## config.mk

```make
export PLATFORM = asap7
export DESIGN_NAME = pwm_multi_flat
export DESIGN_NICKNAME = d
export VERILOG_FILES = /design/src/rtl/pwm_pkg.sv /design/src/rtl/pwm_multi_if.sv /design/src/rtl/pwm_channel.sv /design/src/rtl/pwm_multi.sv /design/src/flat_wrapper.sv
export SDC_FILE = /design/constraint.sdc
export NUM_CORES = 1
export LEC_CHECK = 0
export BUFFER_PORTS_ARGS = -buffer_cell BUFx2_ASAP7_75t_R
export CAP_MARGIN = 20
export CORE_UTILIZATION = 50
export CORNER = BC
export DETAILED_ROUTE_END_ITERATION = 8
export PLACE_DENSITY_LB_ADDON = 0.3
export SYNTH_ARGS = -nofsm -noshare
export SYNTH_HDL_FRONTEND = slang
export SYNTH_SLANG_ARGS = --single-unit
export TNS_END_PERCENT = 30
```

## constraint.sdc

```tcl
# times in ps, capacitances in fF
create_clock -name clk -period 380 [get_ports clk]
set_input_delay 57 -clock clk [delete_from_list [all_inputs] [get_ports clk]]
set_output_delay 57 -clock clk [all_outputs]
set_load 0.5 [all_outputs]
```

## src/rtl/pwm_pkg.sv

```systemverilog
// Shared types and reset constants for the multi-channel PWM block.
package pwm_pkg;
  typedef enum logic [1:0] {
    SEL_NONE = 2'd0,
    SEL_CMP  = 2'd1,
    SEL_TOP  = 2'd2,
    SEL_CNT  = 2'd3
  } sel_e;

  // Wide reset patterns; users truncate to WIDTH.
  localparam logic [63:0] CNT_RST = '0;
  localparam logic [63:0] TOP_RST = '1;
  localparam logic [63:0] CMP_RST = '0;

  function automatic int ch_bits(int n);
    return (n > 1) ? $clog2(n) : 1;
  endfunction
endpackage

```

## src/rtl/pwm_multi_if.sv

```systemverilog
// Register-write bus and PWM status/outputs. PWM_CENTER_ALIGN_EN adds the center select.
interface pwm_multi_if
  import pwm_pkg::*;
#(
  parameter int WIDTH    = 16,
  parameter int CHANNELS = 4
);
  localparam int CHW = ch_bits(CHANNELS);

  logic                en;
  logic [WIDTH-1:0]    d;
  sel_e                sel;
  logic [CHW-1:0]      ch;
`ifdef PWM_CENTER_ALIGN_EN
  logic                center;
`endif
  logic [WIDTH-1:0]    cnt;
  logic [WIDTH-1:0]    top;
  logic [CHANNELS-1:0] out;
  logic                period_end;

`ifdef PWM_CENTER_ALIGN_EN
  modport master (output en, d, sel, ch, center, input cnt, top, out, period_end);
  modport slave  (input en, d, sel, ch, center, output cnt, top, out, period_end);
`else
  modport master (output en, d, sel, ch, input cnt, top, out, period_end);
  modport slave  (input en, d, sel, ch, output cnt, top, out, period_end);
`endif
endinterface

```

## src/rtl/pwm_channel.sv

```systemverilog
// One PWM channel: shadow/active compare pair and the registered output.
module pwm_channel
  import pwm_pkg::*;
#(
  parameter int WIDTH = 16
) (
  input  logic             clk,
  input  logic             rst,
  input  logic             wr,
  input  logic             xfer,
  input  logic [WIDTH-1:0] d,
  input  logic [WIDTH-1:0] cnt_nxt,
  output logic             out
);
  logic [WIDTH-1:0] cmp_sh, cmp_act, cmp_act_nxt;

  // A write coinciding with a transfer bypasses the shadow.
  always_comb begin
    cmp_act_nxt = cmp_act;
    if (xfer) cmp_act_nxt = wr ? d : cmp_sh;
  end

  always_ff @(posedge clk) begin
    if (rst) begin
      cmp_sh  <= WIDTH'(CMP_RST);
      cmp_act <= WIDTH'(CMP_RST);
      out     <= 1'b0;
    end else begin
      if (wr) cmp_sh <= d;
      cmp_act <= cmp_act_nxt;
      out     <= (cnt_nxt < cmp_act_nxt);
    end
  end
endmodule

```

## src/rtl/pwm_multi.sv

```systemverilog
// Multi-channel PWM: shared period counter, double-buffered top/compare.
// PWM_CENTER_ALIGN_EN enables up/down (center-aligned) counting.
module pwm_multi
  import pwm_pkg::*;
#(
  parameter int WIDTH    = 16,
  parameter int CHANNELS = 4
) (
  input logic        clk,
  input logic        rst,
  pwm_multi_if.slave bus
);
  localparam int CHW = ch_bits(CHANNELS);

  logic [WIDTH-1:0] cnt_q, cnt_nxt, top_sh, top_act, top_act_nxt;
  logic             wrap, xfer, pe_q, wr_cnt, wr_top;
`ifdef PWM_CENTER_ALIGN_EN
  logic             dir_dn, dir_dn_nxt, ctr_act, ctr_act_nxt;
`endif

  assign wr_cnt = (bus.sel == SEL_CNT);
  assign wr_top = (bus.sel == SEL_TOP);

  always_comb begin
    cnt_nxt = cnt_q;
    wrap    = 1'b0;
`ifdef PWM_CENTER_ALIGN_EN
    dir_dn_nxt = dir_dn;
    if (wr_cnt) begin
      cnt_nxt = bus.d;
    end else if (bus.en) begin
      if (ctr_act && !dir_dn) begin
        if (cnt_q >= top_act) begin
          // top=0 degenerates to a one-cycle period, like edge mode
          if (top_act == '0) begin
            wrap    = 1'b1;
            cnt_nxt = '0;
          end else begin
            dir_dn_nxt = 1'b1;
            cnt_nxt    = top_act - WIDTH'(1);
          end
        end else begin
          cnt_nxt = cnt_q + WIDTH'(1);
        end
      end else if (ctr_act) begin
        if (cnt_q == '0) begin
          wrap       = 1'b1;
          dir_dn_nxt = 1'b0;
          cnt_nxt    = (top_act == '0) ? '0 : WIDTH'(1);
        end else begin
          cnt_nxt = cnt_q - WIDTH'(1);
        end
      end else if (cnt_q >= top_act) begin
        wrap       = 1'b1;
        dir_dn_nxt = 1'b0;
        cnt_nxt    = '0;
      end else begin
        cnt_nxt = cnt_q + WIDTH'(1);
      end
    end
`else
    if (wr_cnt) begin
      cnt_nxt = bus.d;
    end else if (bus.en) begin
      if (cnt_q >= top_act) begin
        wrap    = 1'b1;
        cnt_nxt = '0;
      end else begin
        cnt_nxt = cnt_q + WIDTH'(1);
      end
    end
`endif
  end

  // A stopped counter transfers every cycle so writes apply at once.
  assign xfer        = wrap | ~bus.en;
  assign top_act_nxt = xfer ? (wr_top ? bus.d : top_sh) : top_act;
`ifdef PWM_CENTER_ALIGN_EN
  assign ctr_act_nxt = xfer ? bus.center : ctr_act;
`endif

  always_ff @(posedge clk) begin
    if (rst) begin
      cnt_q   <= WIDTH'(CNT_RST);
      top_sh  <= WIDTH'(TOP_RST);
      top_act <= WIDTH'(TOP_RST);
      pe_q    <= 1'b0;
`ifdef PWM_CENTER_ALIGN_EN
      dir_dn  <= 1'b0;
      ctr_act <= 1'b0;
`endif
    end else begin
      cnt_q   <= cnt_nxt;
      if (wr_top) top_sh <= bus.d;
      top_act <= top_act_nxt;
      pe_q    <= wrap;
`ifdef PWM_CENTER_ALIGN_EN
      dir_dn  <= dir_dn_nxt;
      ctr_act <= ctr_act_nxt;
`endif
    end
  end

  for (genvar i = 0; i < CHANNELS; i++) begin : g_ch
    pwm_channel #(.WIDTH(WIDTH)) u_ch (
      .clk     (clk),
      .rst     (rst),
      .wr      ((bus.sel == SEL_CMP) && (bus.ch == CHW'(i))),
      .xfer    (xfer),
      .d       (bus.d),
      .cnt_nxt (cnt_nxt),
      .out     (bus.out[i])
    );
  end

  assign bus.cnt        = cnt_q;
  assign bus.top        = top_act;
  assign bus.period_end = pe_q;
endmodule
```

## src/flat_wrapper.sv

```systemverilog
// flat-port wrapper written by rule: the top's interface ports become plain ports
module pwm_multi_flat import pwm_pkg::*;
#(
  parameter int WIDTH    = 16,
  parameter int CHANNELS = 4
)
  (clk, rst, bus_en, bus_d, bus_sel, bus_ch, bus_cnt, bus_top, bus_out, bus_period_end);
  pwm_multi_if #(.WIDTH(WIDTH), .CHANNELS(CHANNELS)) bus_i ();
  input logic clk;
  input logic rst;
  input wire logic [$bits(bus_i.en)-1:0] bus_en;
  input wire logic [$bits(bus_i.d)-1:0] bus_d;
  input wire logic [$bits(bus_i.sel)-1:0] bus_sel;
  input wire logic [$bits(bus_i.ch)-1:0] bus_ch;
  output wire logic [$bits(bus_i.cnt)-1:0] bus_cnt;
  output wire logic [$bits(bus_i.top)-1:0] bus_top;
  output wire logic [$bits(bus_i.out)-1:0] bus_out;
  output wire logic [$bits(bus_i.period_end)-1:0] bus_period_end;
  assign bus_i.en = bus_en;
  assign bus_i.d = bus_d;
  assign bus_i.sel = bus_sel;
  assign bus_i.ch = bus_ch;
  assign bus_cnt = bus_i.cnt;
  assign bus_top = bus_i.top;
  assign bus_out = bus_i.out;
  assign bus_period_end = bus_i.period_end;
  pwm_multi #(.WIDTH(WIDTH), .CHANNELS(CHANNELS)) u_core (.clk(clk), .rst(rst), .bus(bus_i));
endmodule
```

==> impl_summary.md, run 1 <==
Logic synthesis
The adder-cell area share of the yosys netlist is 2.18%. DFFHQNx1 takes more of the synthesized area than any other cell. The share of the synthesized netlist area taken by xor and xnor gates is 4.40%. When the netlist entered floorplanning its net count stood at 1190. The synthesized area per cell is 0.129 sq um.

The most used flip-flop cell after synthesis is DFFHQNx1. By count the netlist is led by DFFHQNx1, NAND2x1, AND2x2. The dominant cell by count in the synthesized netlist is DFFHQNx1. Ranked by total cell area, the synthesized netlist is headed by DFFHQNx1, NAND2x1, AND2x2. In the synthesized netlist the async set-or-reset flop fraction comes to 0%. Of the total synthesized cell area, the portion taken by AND, OR, NAND and NOR gates is 30.3%. The portion of the post-synthesis area used by sequential elements is 35.1%. The compound-cell area share of the yosys netlist is 21.6%. The fraction of synthesized cell area taken by the top area cell type is 35.1%. The synthesized netlist occupies a cell area of 150 sq um. After technology mapping, the gate count stands at 1167. The distinct cell type count of the synthesized netlist is 41.

The Yosys warning count is 1. The synthesized design contains 181 register bits. After synthesis, the largest family of logic cells by area is simple AND/OR/NAND/NOR gates.

Die
The number of I/O pins is 60. The floorplan has 63 rows. The die extent in y is 19.3 um. The horizontal die dimension is 19.3 um. The starting density of the core is 51.1%.

The die covers 374 sq um. The area of the placeable core is 294 sq um.

Global routing
The total overflow left after global routing is 0. The global-route usage over all layers is 10.5%. The via count of the first global-routing pass is 9226. Entering global routing, the biggest net connects 88 pins.

The global-route wire length before repair is 4910 um.

Worst hold path
Along the worst hold path, the cell count comes to 3. For hold timing, the worst endpoint is u_core.g_ch[1].u_ch.cmp_sh[12]$_SDFF_PP0_. The origin of the worst min-delay path is bus_d[12]. The worst hold path belongs to the class input pin to register.

Route
Summed over all layers, the routed wires come to 3230 um. The routed design uses 312 um of M4 wire. The highest metal layer carrying signal wires in the routed design is M5.

The remaining design rule violation count is 0. The violation count after the first detailed-route iteration is 262. The residual antenna-violating net count after detailed routing is 0. Using the TritonRoute via totals, the vias-per-cell ratio works out to 7.66. After detailed routing, the average wire length per cell comes to 2.43 um.

For this run, the detailed router's first-pass iteration total came to 4. The routed via count is 10.2k. The M2 layer wirelength in the final routing is 1240 um. In the detailed route, the total length drawn on M3 is 1630 um.

Finish
The non-filler instance count after layout is 1329. The layout filler cell count is 1504. The share of post-route cells with drive strength above 1 is 36.8%.

The final design instance area without fill is 163 sq um. The number of antenna diodes in the final layout is 0. After the last flow step, the layout net total stands at 1213. From synthesis to final layout, the design area changed by 8.53%.

Setup path
The critical path endpoint category is a register. The setup check on the worst reg-to-reg path leaves a slack of 15 ps. The largest fanout on the critical path is 9. The destination of the worst register-to-register timing path is u_core.g_ch[2].u_ch.out$_SDFF_PP0_. The worst register-to-register path has a depth of 11. The category of the critical setup timing path is register to register. Traced cell by cell, the critical path runs through OR2x2, OR5x1, OR5x1, OR2x2, XNOR2x2, AOI221x1, AO21x1, XNOR2x2, OR3x1, OR4x1, OA21x2. The critical path's largest stage delay is 49 ps.

For the worst setup path, the data arrival time is 424 ps. For the worst setup path, the data required time is 439 ps. STA classifies the critical path startpoint as a register. The worst register-to-register path begins at u_core.bus.cnt[3]$_SDFF_PP0_. The highest-delay cell along the critical path is DFFHQNx1.

Place
After detailed placement, the design holds a cell count of 1290. Input and output buffers added on the ports amount to 59. At the end of routability-driven placement, the weighted congestion stood at 0.592. The standard cell area after detailed placement is 154 sq um. The half-perimeter wire length of the detailed placement result is 2250 um.

Pwr
The power density over the cells is 11900 nW/um^2. The largest voltage drop on the vdd net is 5.46 mV. The static leakage power is 108 nW.

CTS
The hold buffer count at CTS is 0. TritonCTS built the clock tree. The maximum count of clock buffers along a single path is 2. The cell sitting at the root of the clock tree is a BUFx4. In this run the number of H-tree levels came out at 4. The number of buffers created by CTS is 17.

The source-to-sink clock delay at the later pin of the worst-skew pair is 66 ps. The CTS sink count is 181. The clock slew at the register clock pins of the worst setup and hold paths is 19 ps.

Job
Across the run, the number of max-cap violations was 0.

Status
The run finished with clean final reports.

STA
The total negative slack is 0 ps. Setup repair after global routing left no endpoint under its margin. The timing-limited maximum frequency is 2.74 GHz. The relative max-transition margin is 17.7%. The final critical path takes up 96.1% of the cycle. The shortest period the worst path allows is 365 ps. The number of max-slew violations in the final report came to 0. The setup skew after layout is 6.68 ps.

The final setup violation count is 0. The final count of hold timing violations is 0. The slew at the pin with the worst max-slew slack is 263 ps.
[where the power goes]
group	internal [mW]	switching, mW	leakage (nW)
clock	0.388	0.340	5.99
sequential	0.765	0.0210	28.5
combinational	0.212	0.218	73.4
total	1.36	0.579	108
[timing repair]
item,CTS,global route
setup buffers,0,5
setup endpoints to repair,0,4
gates resized for setup,0,3
[how the worst max path moves through the flow]
| stage | from | depth (start not counted) | slack [ps] | end |
|---|---|---|---|---|
| 6_report | u_core.bus.cnt[3]$_SDFF_PP0_ | 11 | 15 | u_core.g_ch[2].u_ch.out$_SDFF_PP0_ |
| 5_1_grt | u_core.bus.top[14]$_SDFFE_PP1P_ | 13 | 6 | u_core.g_ch[2].u_ch.out$_SDFF_PP0_ |
| 4_1_cts | u_core.bus.cnt[4]$_SDFF_PP0_ | 11 | 18 | u_core.g_ch[2].u_ch.out$_SDFF_PP0_ |
| 3_5_place_dp | bus_en | 13 | 16 | u_core.g_ch[1].u_ch.out$_SDFF_PP0_ |
| 3_3_place_gp | bus_en | 13 | 16 | u_core.g_ch[1].u_ch.out$_SDFF_PP0_ |
| 2_1_floorplan | bus_en | 14 | 6 | u_core.g_ch[1].u_ch.out$_SDFF_PP0_ |
[routing by layer]
| layer | GRT usage, % | up-vias |
|---|---|---|
| M6 | 0 | 0 |
| M1 | - | 3949 |
| M7 | 0 | - |
| M3 | 22.0 | 583 |
| M2 | 25.1 | 5588 |
| M5 | 1.64 | 0 |
| M4 | 2.32 | 60 |
[placed cells by master (no fill, tap or decap), types with 4 or more instances in the layout]
cell type	synthesis	final
DFFHQNx1	181	180
NAND2x1	137	137
AND2x2	130	130
NOR2x1	100	100
AO21x1	69	69
BUFx2	81	59
OA21x2	57	57
AND3x1	56	56
OAI21x1	46	46
INVx1	46	45
XNOR2x2	34	34
BUFx3	7	28
MAJx2	25	25
AOI21x1	24	24
OA211x2	22	22
OR3x1	20	20
NAND3x1	16	16
BUFx10	0	16
AO221x1	12	12
OR2x2	14	12
AOI22x1	11	11
OR4x1	11	11
AO22x1	8	8
BUFx6f	4	8
INVx2	5	6
AOI211x1	6	6
AO32x1	6	6
XOR2x2	5	5
OA31x2	5	5
OA22x2	4	4
BUFx24	0	4
INVx8	0	4
[stage by stage]
step	util, %	setup slack (ps)	hold slack, ps	total power [mW]
after floorplan	-	5.98	40.6	1.18
after global placement	52.5	15.9	41.8	1.23
after detailed placement	52.5	16.1	42.1	1.23
after CTS	55.0	18.0	18.3	1.94
after global routing	55.5	6.37	16.1	1.99
final	55.5	14.7	16.9	1.94
[sequential cells by signal, indices dropped and copies added, names as in the netlist]
signal                    cells
u_core.g_ch.u_ch.out          4
u_core.bus.period_end         1
u_core.bus.cnt               16
u_core.bus.top               16
u_core.g_ch.u_ch.cmp_sh      64
u_core.g_ch.u_ch.cmp_act     64
u_core.top_sh                16
[cell type report]
type | instances | area (sq um) | share of cell area, %
inverter | 51 | 2.32 | 1.42
clock buffer | 20 | 4.68 | 2.87
tap | 126 | 3.67 | 2.25
timing repair buffer | 98 | 9.00 | 5.52
multi-input combinational | 841 | 87.9 | 54.0
sequential | 181 | 52.8 | 32.4
clock inverter | 12 | 2.60 | 1.59
[critical path, delay by kind of cell, from the launching register on]
kind,cells,cell delay [ps]
AO/OA/AOI/OAI,3,69
XOR/XNOR,2,53
flip-flops,1,49
AND/OR/NAND/NOR,6,185
[cells by family after synthesis]
| kind of cell | after synthesis |
|---|---|
| AO/OA/AOI/OAI | 279 |
| flip-flops | 181 |
| AND/OR/NAND/NOR | 496 |
| XOR/XNOR | 41 |
| buffers and inverters | 145 |
| adder cells (fa/ha/maj) | 25 |
No activity file was read; power rests on OpenSTA's default activity.
==> inputs of run 2 (changes only) <==
--- a/config.mk
+++ b/config.mk
@@ -7,6 +7,7 @@
 export LEC_CHECK = 0
 export BUFFER_PORTS_ARGS = -buffer_cell BUFx2_ASAP7_75t_R
 export CAP_MARGIN = 20
+export CORE_ASPECT_RATIO = 0.7
 export CORE_UTILIZATION = 50
 export CORNER = BC
 export DETAILED_ROUTE_END_ITERATION = 8
==> run 2 against run 1 <==
Compared with the run above:
- first-iteration DRC count shrank 18%
- worst setup slack lost 9.5 ps
- maximum frequency shrank 2.5%
- via count grew 2.3%
- global-route usage grew 0.23 points
- sequential power is essentially flat
- critical path depth grew 2
- combinational power is essentially flat
- count of clock-buffer cells in the layout grew 6
- sequential share of layout area grew 0.50 points
- clock power shrank 1%
==> impl_summary.md, run 2 (synthesized netlist as in run 1, its figures left out) <==
Status
Run status: finished, final reports clean (unchanged).

Finish
The share of post-route cells with drive strength above 1 is 36.8% (about the same). The antenna diode count is 0 (unchanged). The net count of the finished layout came to 1215 (was 1213). Most frequent cells in the layout: DFFHQNx1, NAND2x1, AND2x2, NOR2x1, AO21x1 (unchanged). The signed area change from the synthesized netlist to the final layout is 6.86% (was 8.53%).

The commonest non-fill, non-tap cell in the layout is DFFHQNx1 (unchanged). Top flop regs: u_core.g_ch.u_ch.cmp_act (64), u_core.g_ch.u_ch.cmp_sh (64) (unchanged).

CTS
The clock slew at the register clock pins of the worst setup and hold paths came to 13 ps (was 19 ps). The quantity of gates resized following cts came to 0 (unchanged). The maximum count of clock buffers along a single path is 2 (unchanged). The hold buffer count at CTS is 0 (unchanged). The TritonCTS clock tree is done (unchanged). The number of H-tree levels is 4 (unchanged). The post-CTS setup-driven buffer insertion count is 0 (unchanged). The root buffer cell is BUFx4 (unchanged). The CTS sink count is 181 (unchanged). The number of buffers created by CTS came to 17 (unchanged).

The source-to-sink clock delay at the later pin of the worst-skew pair came to 66 ps (about the same).

Place
The weighted congestion reported at the end of routability-driven placement is 0.602 (was 0.592). The quantity of I/O buffers inserted on ports is 59 (unchanged). The half-perimeter wire length of the detailed placement result was 2370 um (was 2250 um).

Setup path
The internal reg-to-reg setup slack is 5 ps (was 15 ps). The depth of the most critical reg-to-reg path came to 13 (was 11). The highest-delay cell along the critical path is DFFHQNx1 (unchanged). The largest fanout on the critical path is 41 (was 9). The critical path depth in cells is 13 (was 11). The critical path's largest stage delay came to 47 ps (was 49 ps). The startpoint of the lowest-slack register-to-register path is u_core.bus.cnt[4]$_SDFF_PP0_ (was u_core.bus.cnt[3]$_SDFF_PP0_). The critical path endpoint category is a register (unchanged). The data required time of the worst path is 440 ps (was 439 ps). The timing startpoint of the critical path is u_core.bus.cnt[4]$_SDFF_PP0_ (was u_core.bus.cnt[3]$_SDFF_PP0_). The kind of launch point of the worst setup path was a register (unchanged). The category of the critical setup timing path was register to register (unchanged). The arrival time of the worst setup path is 435 ps (was 424 ps). The critical path buffer and inverter count is 2 (was 0). The gate family responsible for the most delay along the worst path is compound AO/OA/AOI/OAI gates (was simple AND/OR/NAND/NOR gates). Cells along the critical path: INVx1, AO22x1, OR4x1, AO21x1, NAND2x2, AOI221x1, BUFx6f, OR2x2, AO21x1, MAJx2, OA21x2, OA211x2, OA21x2 (was OR2x2, OR5x1, OR5x1, OR2x2, XNOR2x2, AOI221x1, AO21x1, XNOR2x2, OR3x1, OR4x1, OA21x2).

The capturing element of the worst setup path is u_core.g_ch[2].u_ch.out$_SDFF_PP0_ (unchanged). The destination of the worst register-to-register timing path is u_core.g_ch[2].u_ch.out$_SDFF_PP0_ (unchanged).

Global routing
The total grt overflow is 0 (unchanged). The layer with the highest usage is M2 (unchanged). The global-route wire length before repair is 4950 um (was 4910 um).

The pin count of the biggest net entering global routing is 88 (unchanged). The M3 track demand over resource is 19.2% (was 22.0%). The M2 track demand over resource was 28.4% (was 25.1%).

The via count of the first global-routing pass is 9101 (was 9226). The global-route usage over all layers is 10.8% (was 10.5%). The M4 layer usage reported by global route was 2.83% (was 2.32%).

Die
The number of rows in the core area was 53 (was 63). The die extent in y is 16.5 um (was 19.3 um). The area of the placeable core is 296 sq um (was 294 sq um). The horizontal die dimension is 22.7 um (was 19.3 um). The total die area is 375 sq um (was 374 sq um). The number of I/O pins is 60 (unchanged). The starting density of the core is 50.7% (was 51.1%).

Route
The routed wire length is 3290 um (was 3230 um). The average wire length per cell after detail routing is 2.51 um (was 2.43 um). The remaining design rule violation count was 0 (unchanged). The wire length on M4 is 347 um (was 312 um). The violation count after the first detailed-route iteration is 215 (was 262). The amount of wire on M3 after detailed routing came to 1440 um (was 1630 um). The routed via count was 10.4k (was 10.2k).

The residual antenna-violating net count after detailed routing is 0 (unchanged). The number of search-and-repair iterations in the first detailed-routing pass is 4 (unchanged). The M2 layer wirelength in the final routing is 1430 um (was 1240 um). The number of vias per cell was 7.95 (was 7.66).

STA
The setup skew after layout was 5.11 ps (was 6.68 ps). The shortest period the worst path allows is 375 ps (was 365 ps). The ratio of final minimum period to clock period came to 98.6% (was 96.1%).

The final setup violation count is 0 (unchanged). The number of max-slew violations in the final report was 0 (unchanged). The post-route worst hold slack is 19.8 ps (was 16.9 ps). The final count of hold timing violations is 0 (unchanged). RSZ-0062 raised after global routing: no (unchanged).

The total negative slack is 0 ps (unchanged). The timing-limited maximum frequency came to 2.67 GHz (was 2.74 GHz). The relative max-transition margin was 47.7% (was 17.7%). The slew at the pin with the worst max-slew slack is 167 ps (was 263 ps).

Pwr
The static leakage power was 107 nW (was 108 nW). The largest voltage drop on the vdd net is 5.02 mV (was 5.46 mV). The power density over the cells came to 12000 nW/um^2 (was 11900 nW/um^2).

Job
The number of max-cap violations is 0 (unchanged).

Worst hold path
The type of the worst min-delay path is input pin to register (unchanged). The cell depth of the worst hold path is 3 (unchanged).
## run 2: worst min-delay path by stage
stage                                              start                                         to  slack (ps)
2_1_floorplan  u_core.g_ch[1].u_ch.cmp_act[0]$_SDFF_PP0_  u_core.g_ch[1].u_ch.cmp_act[0]$_SDFF_PP0_          41
3_3_place_gp   u_core.g_ch[1].u_ch.cmp_act[0]$_SDFF_PP0_  u_core.g_ch[1].u_ch.cmp_act[0]$_SDFF_PP0_          42
3_5_place_dp   u_core.g_ch[1].u_ch.cmp_act[0]$_SDFF_PP0_  u_core.g_ch[1].u_ch.cmp_act[0]$_SDFF_PP0_          42
4_1_cts                                         bus_d[3]   u_core.g_ch[1].u_ch.cmp_sh[3]$_SDFF_PP0_          17
5_1_grt                                         bus_d[3]   u_core.g_ch[1].u_ch.cmp_sh[3]$_SDFF_PP0_          17
6_report                                        bus_d[3]   u_core.g_ch[1].u_ch.cmp_sh[3]$_SDFF_PP0_          20
## run 2: power by group
group / switching, mW / internal [mW]
sequential: 0.0203 / 0.767
clock: 0.288 / 0.430
combinational: 0.218 / 0.207
## run 2: layout make-up
class | count | area [sq um]
clock buffer | 26 | 5.64
clock inverter | 6 | 0.539
fill | 1493 | 135
inverter | 51 | 2.32
multi-input combinational | 841 | 87.8
sequential | 181 | 52.8
tap | 106 | 3.09
timing repair buffer | 100 | 8.35
## run 2: metal layers
metal  up-vias  share of wire, %
M1        3952                 -
M2        5791                43
M3         600                44
M4          74                11
M5           0               2.1
M6           0                 0
M7           -                 0
## run 2: worst register-to-register path: cells and delay by family, from the launching register on
kind	cells	stage delay [ps]
DFF	1	47
and+or+nand+nor	3	103
adders and majority gates	1	20
AOI/OAI and AO/OA	7	155
buffers and inverters	2	45
## run 2: per-stage QoR
| step | std cells | setup WS, ps | util (%) | instance area (sq um) | power (mW) |
|---|---|---|---|---|---|
| floorplan | 1167 | 5.98 | - | 150 | 1.18 |
| global placement | 1279 | 13.8 | 52.1 | 154 | 1.23 |
| detailed placement | 1279 | 14.5 | 52.1 | 154 | 1.23 |
| CTS | 1311 | 15.1 | 54.2 | 160 | 1.93 |
| global route | 1311 | 0.458 | 54.2 | 160 | 1.97 |
| finish | 1311 | 5.14 | 54.2 | 160 | 1.93 |
==> inputs of run 3 (changes only) <==
--- a/config.mk
+++ b/config.mk
@@ -7,8 +7,10 @@
 export LEC_CHECK = 0
 export BUFFER_PORTS_ARGS = -buffer_cell BUFx2_ASAP7_75t_R
 export CAP_MARGIN = 20
+export CELL_PAD_IN_SITES_DETAIL_PLACEMENT = 1
+export CELL_PAD_IN_SITES_GLOBAL_PLACEMENT = 1
 export CORE_ASPECT_RATIO = 0.7
-export CORE_UTILIZATION = 50
+export CORE_UTILIZATION = 45
 export CORNER = BC
 export DETAILED_ROUTE_END_ITERATION = 8
 export PLACE_DENSITY_LB_ADDON = 0.3
==> run 3 against run 2 <==
Compared with the run above:
- clock skew is 0.28 ps higher
- power is 8.8% higher
- routed wire length is 13% higher
- global-route usage is 0.15 points higher
- non-clock buffer count stayed put
- register-to-register slack better by 2 ps
- hold slack better by 4.1 ps
- maximum frequency is 0.67% higher
- utilization is 4.7 points lower
- critical endpoint is now u_core.g_ch[1].u_ch.out$_SDFF_PP0_
- largest power group is now clock
==> impl_summary.md, run 3 (synthesized netlist as in run 1, its figures left out) <==
Finish
The antenna diode count is 0 (unchanged). The signed area change from the synthesized netlist to the final layout is 8.49% (was 6.86%). The commonest non-fill, non-tap cell in the layout is DFFHQNx1 (unchanged). The share of post-route cells with drive strength above 1 is 36.8% (unchanged). Most frequent cells in the layout: DFFHQNx1, NAND2x1, AND2x2, NOR2x1, AO21x1 (unchanged). The net count of the finished layout is 1215 (unchanged).

The non-filler instance count after layout was 1317 (was 1311). The core utilization of the finished layout was 49.5% (was 54.2%). Top flop regs: u_core.g_ch.u_ch.cmp_act (64), u_core.g_ch.u_ch.cmp_sh (64) (unchanged).

CTS
The CTS sink count came to 181 (unchanged). The source-to-sink clock delay at the later pin of the worst-skew pair is 61 ps (was 66 ps). The maximum count of clock buffers along a single path was 2 (unchanged). The number of H-tree levels came to 4 (unchanged). The TritonCTS clock tree is done (unchanged). The post-CTS setup-driven buffer insertion count is 0 (unchanged). The root buffer cell is BUFx8 (was BUFx4).

The quantity of gates resized following cts was 0 (unchanged). The number of buffers created by CTS was 17 (unchanged). The clock slew at the register clock pins of the worst setup and hold paths is 11 ps (was 13 ps). The hold buffer count at CTS is 0 (unchanged).

Pwr
The power density over the cells is 12900 nW/um^2 (was 12000 nW/um^2). The overall power of the completed layout is 2.10 mW (was 1.93 mW). The static leakage power is 109 nW (was 107 nW). The largest voltage drop on the vdd net is 9.09 mV (was 5.02 mV).

STA
The setup skew after layout is 5.39 ps (was 5.11 ps). The final setup violation count came to 0 (unchanged). The post-route worst hold slack is 23.9 ps (was 19.8 ps).

The timing-limited maximum frequency is 2.69 GHz (was 2.67 GHz). The ratio of final minimum period to clock period is 98.0% (was 98.6%). The final count of hold timing violations came to 0 (unchanged). The slew at the pin with the worst max-slew slack is 163 ps (was 167 ps). The number of max-slew violations in the final report was 0 (unchanged). The total negative slack came to 0 ps (unchanged). RSZ-0062 raised after global routing: no (unchanged). The shortest period the worst path allows is 372 ps (was 375 ps). The relative max-transition margin is 49.2% (was 47.7%).

Job
The number of max-cap violations is 0 (unchanged).

Route
The residual antenna-violating net count after detailed routing is 0 (unchanged). The routed via count came to 10.6k (was 10.4k). The routed wire length is 3710 um (was 3290 um). The number of search-and-repair iterations in the first detailed-routing pass was 4 (unchanged). The violation count after the first detailed-route iteration is 233 (was 215).

The number of vias per cell came to 8.07 (was 7.95). The average wire length per cell after detail routing is 2.82 um (was 2.51 um). The remaining design rule violation count is 0 (unchanged).

Place
The weighted congestion reported at the end of routability-driven placement is 0.595 (was 0.602). The number of cells in the design after placement is 1283 (was 1279). The half-perimeter wire length of the detailed placement result came to 2680 um (was 2370 um).

The quantity of I/O buffers inserted on ports is 59 (unchanged).

Die
The number of I/O pins is 60 (unchanged). The starting density of the core is 45.6% (was 50.7%). The horizontal die dimension is 23.8 um (was 22.7 um).

The die extent in y came to 17.3 um (was 16.5 um). The area of the placeable core is 329 sq um (was 296 sq um). The number of rows in the core area is 56 (was 53). The total die area is 412 sq um (was 375 sq um).

Global routing
The global-route usage over all layers was 10.9% (was 10.8%). The pin count of the biggest net entering global routing is 88 (unchanged). The global-route wire length before repair is 5540 um (was 4950 um).

The total grt overflow is 0 (unchanged). The via count of the first global-routing pass came to 9540 (was 9101).

Worst hold path
The type of the worst min-delay path was input pin to register (unchanged).

Status
Run status: finished, final reports clean (unchanged).

Setup path
The largest fanout on the critical path came to 30 (was 41). The critical path endpoint category is a register (unchanged). The kind of launch point of the worst setup path is a register (unchanged). The data required time of the worst path is 434 ps (was 440 ps). The category of the critical setup timing path was register to register (unchanged). The internal reg-to-reg setup slack is 8 ps (was 5 ps). The arrival time of the worst setup path is 426 ps (was 435 ps).
-- run 3: cell types whose count changed in the layout (fill, tap and decap cells not counted), moves of 2 or more --
cell,before,now
BUFx6f,8,11
INVx3,3,5
BUFx12,3,1
BUFx10,16,0
BUFx16f,0,16
CKINVDCx5p33,0,2
BUFx2,61,59
BUFx3,33,31
-- run 3: power by group --
group / switching [mW] / total, mW / internal, mW
Sequential: 0.0215 / 0.790 / 0.768
Combinational: 0.223 / 0.430 / 0.208
Clock: 0.335 / 0.880 / 0.545
Total: 0.579 / 2.10 / 1.52
-- run 3: worst max-delay path, stage by stage (launching register included) --
cell      delay [ps]
DFFHQNx1          52
INVx2             10
AND2x2            16
OR5x1             43
NOR3x2            20
AND3x1            23
AOI221x1          20
BUFx6f            24
BUFx6f            26
OR2x2             24
AO21x1            17
MAJx2             21
OA21x2            17
OA211x2           25
OA21x2            17
-- run 3: routing by layer --
| metal | routed length, um | track usage (%) |
|---|---|---|
| M7 | 0 | 0 |
| M6 | 0 | 0 |
| M5 | 47 | 1.42 |
| M4 | 356 | 3.17 |
| M3 | 1590 | 18.9 |
| M2 | 1720 | 30.1 |
-- run 3: through the flow --
stage          setup WS, ps  cell area [sq um]
6_report               7.63                163
5_1_grt                1.93                163
4_1_cts                9.87                163
3_5_place_dp           14.6                155
3_3_place_gp           18.4                155
2_1_floorplan          5.98                150
-- run 3: worst paths after layout --
path / cells after the start / startpoint / end
hold reg to reg: 1 / u_core.g_ch[1].u_ch.cmp_act[0]$_SDFF_PP0_ / u_core.g_ch[1].u_ch.cmp_act[0]$_SDFF_PP0_
setup / recovery: 14 / u_core.bus.cnt[10]$_SDFF_PP0_ / u_core.g_ch[1].u_ch.out$_SDFF_PP0_
hold / removal: 3 / bus_d[1] / u_core.g_ch[1].u_ch.cmp_sh[1]$_SDFF_PP0_
setup reg to reg: 14 / u_core.bus.cnt[10]$_SDFF_PP0_ / u_core.g_ch[1].u_ch.out$_SDFF_PP0_
-- run 3: area by class of cell --
type / instances / area (sq um)
fill: 2107 / 166
multi-input combinational: 841 / 87.8
timing repair buffer: 100 / 8.54
clock inverter: 10 / 1.34
tap: 112 / 3.27
clock buffer: 22 / 6.93
sequential: 181 / 52.8
inverter: 51 / 2.32
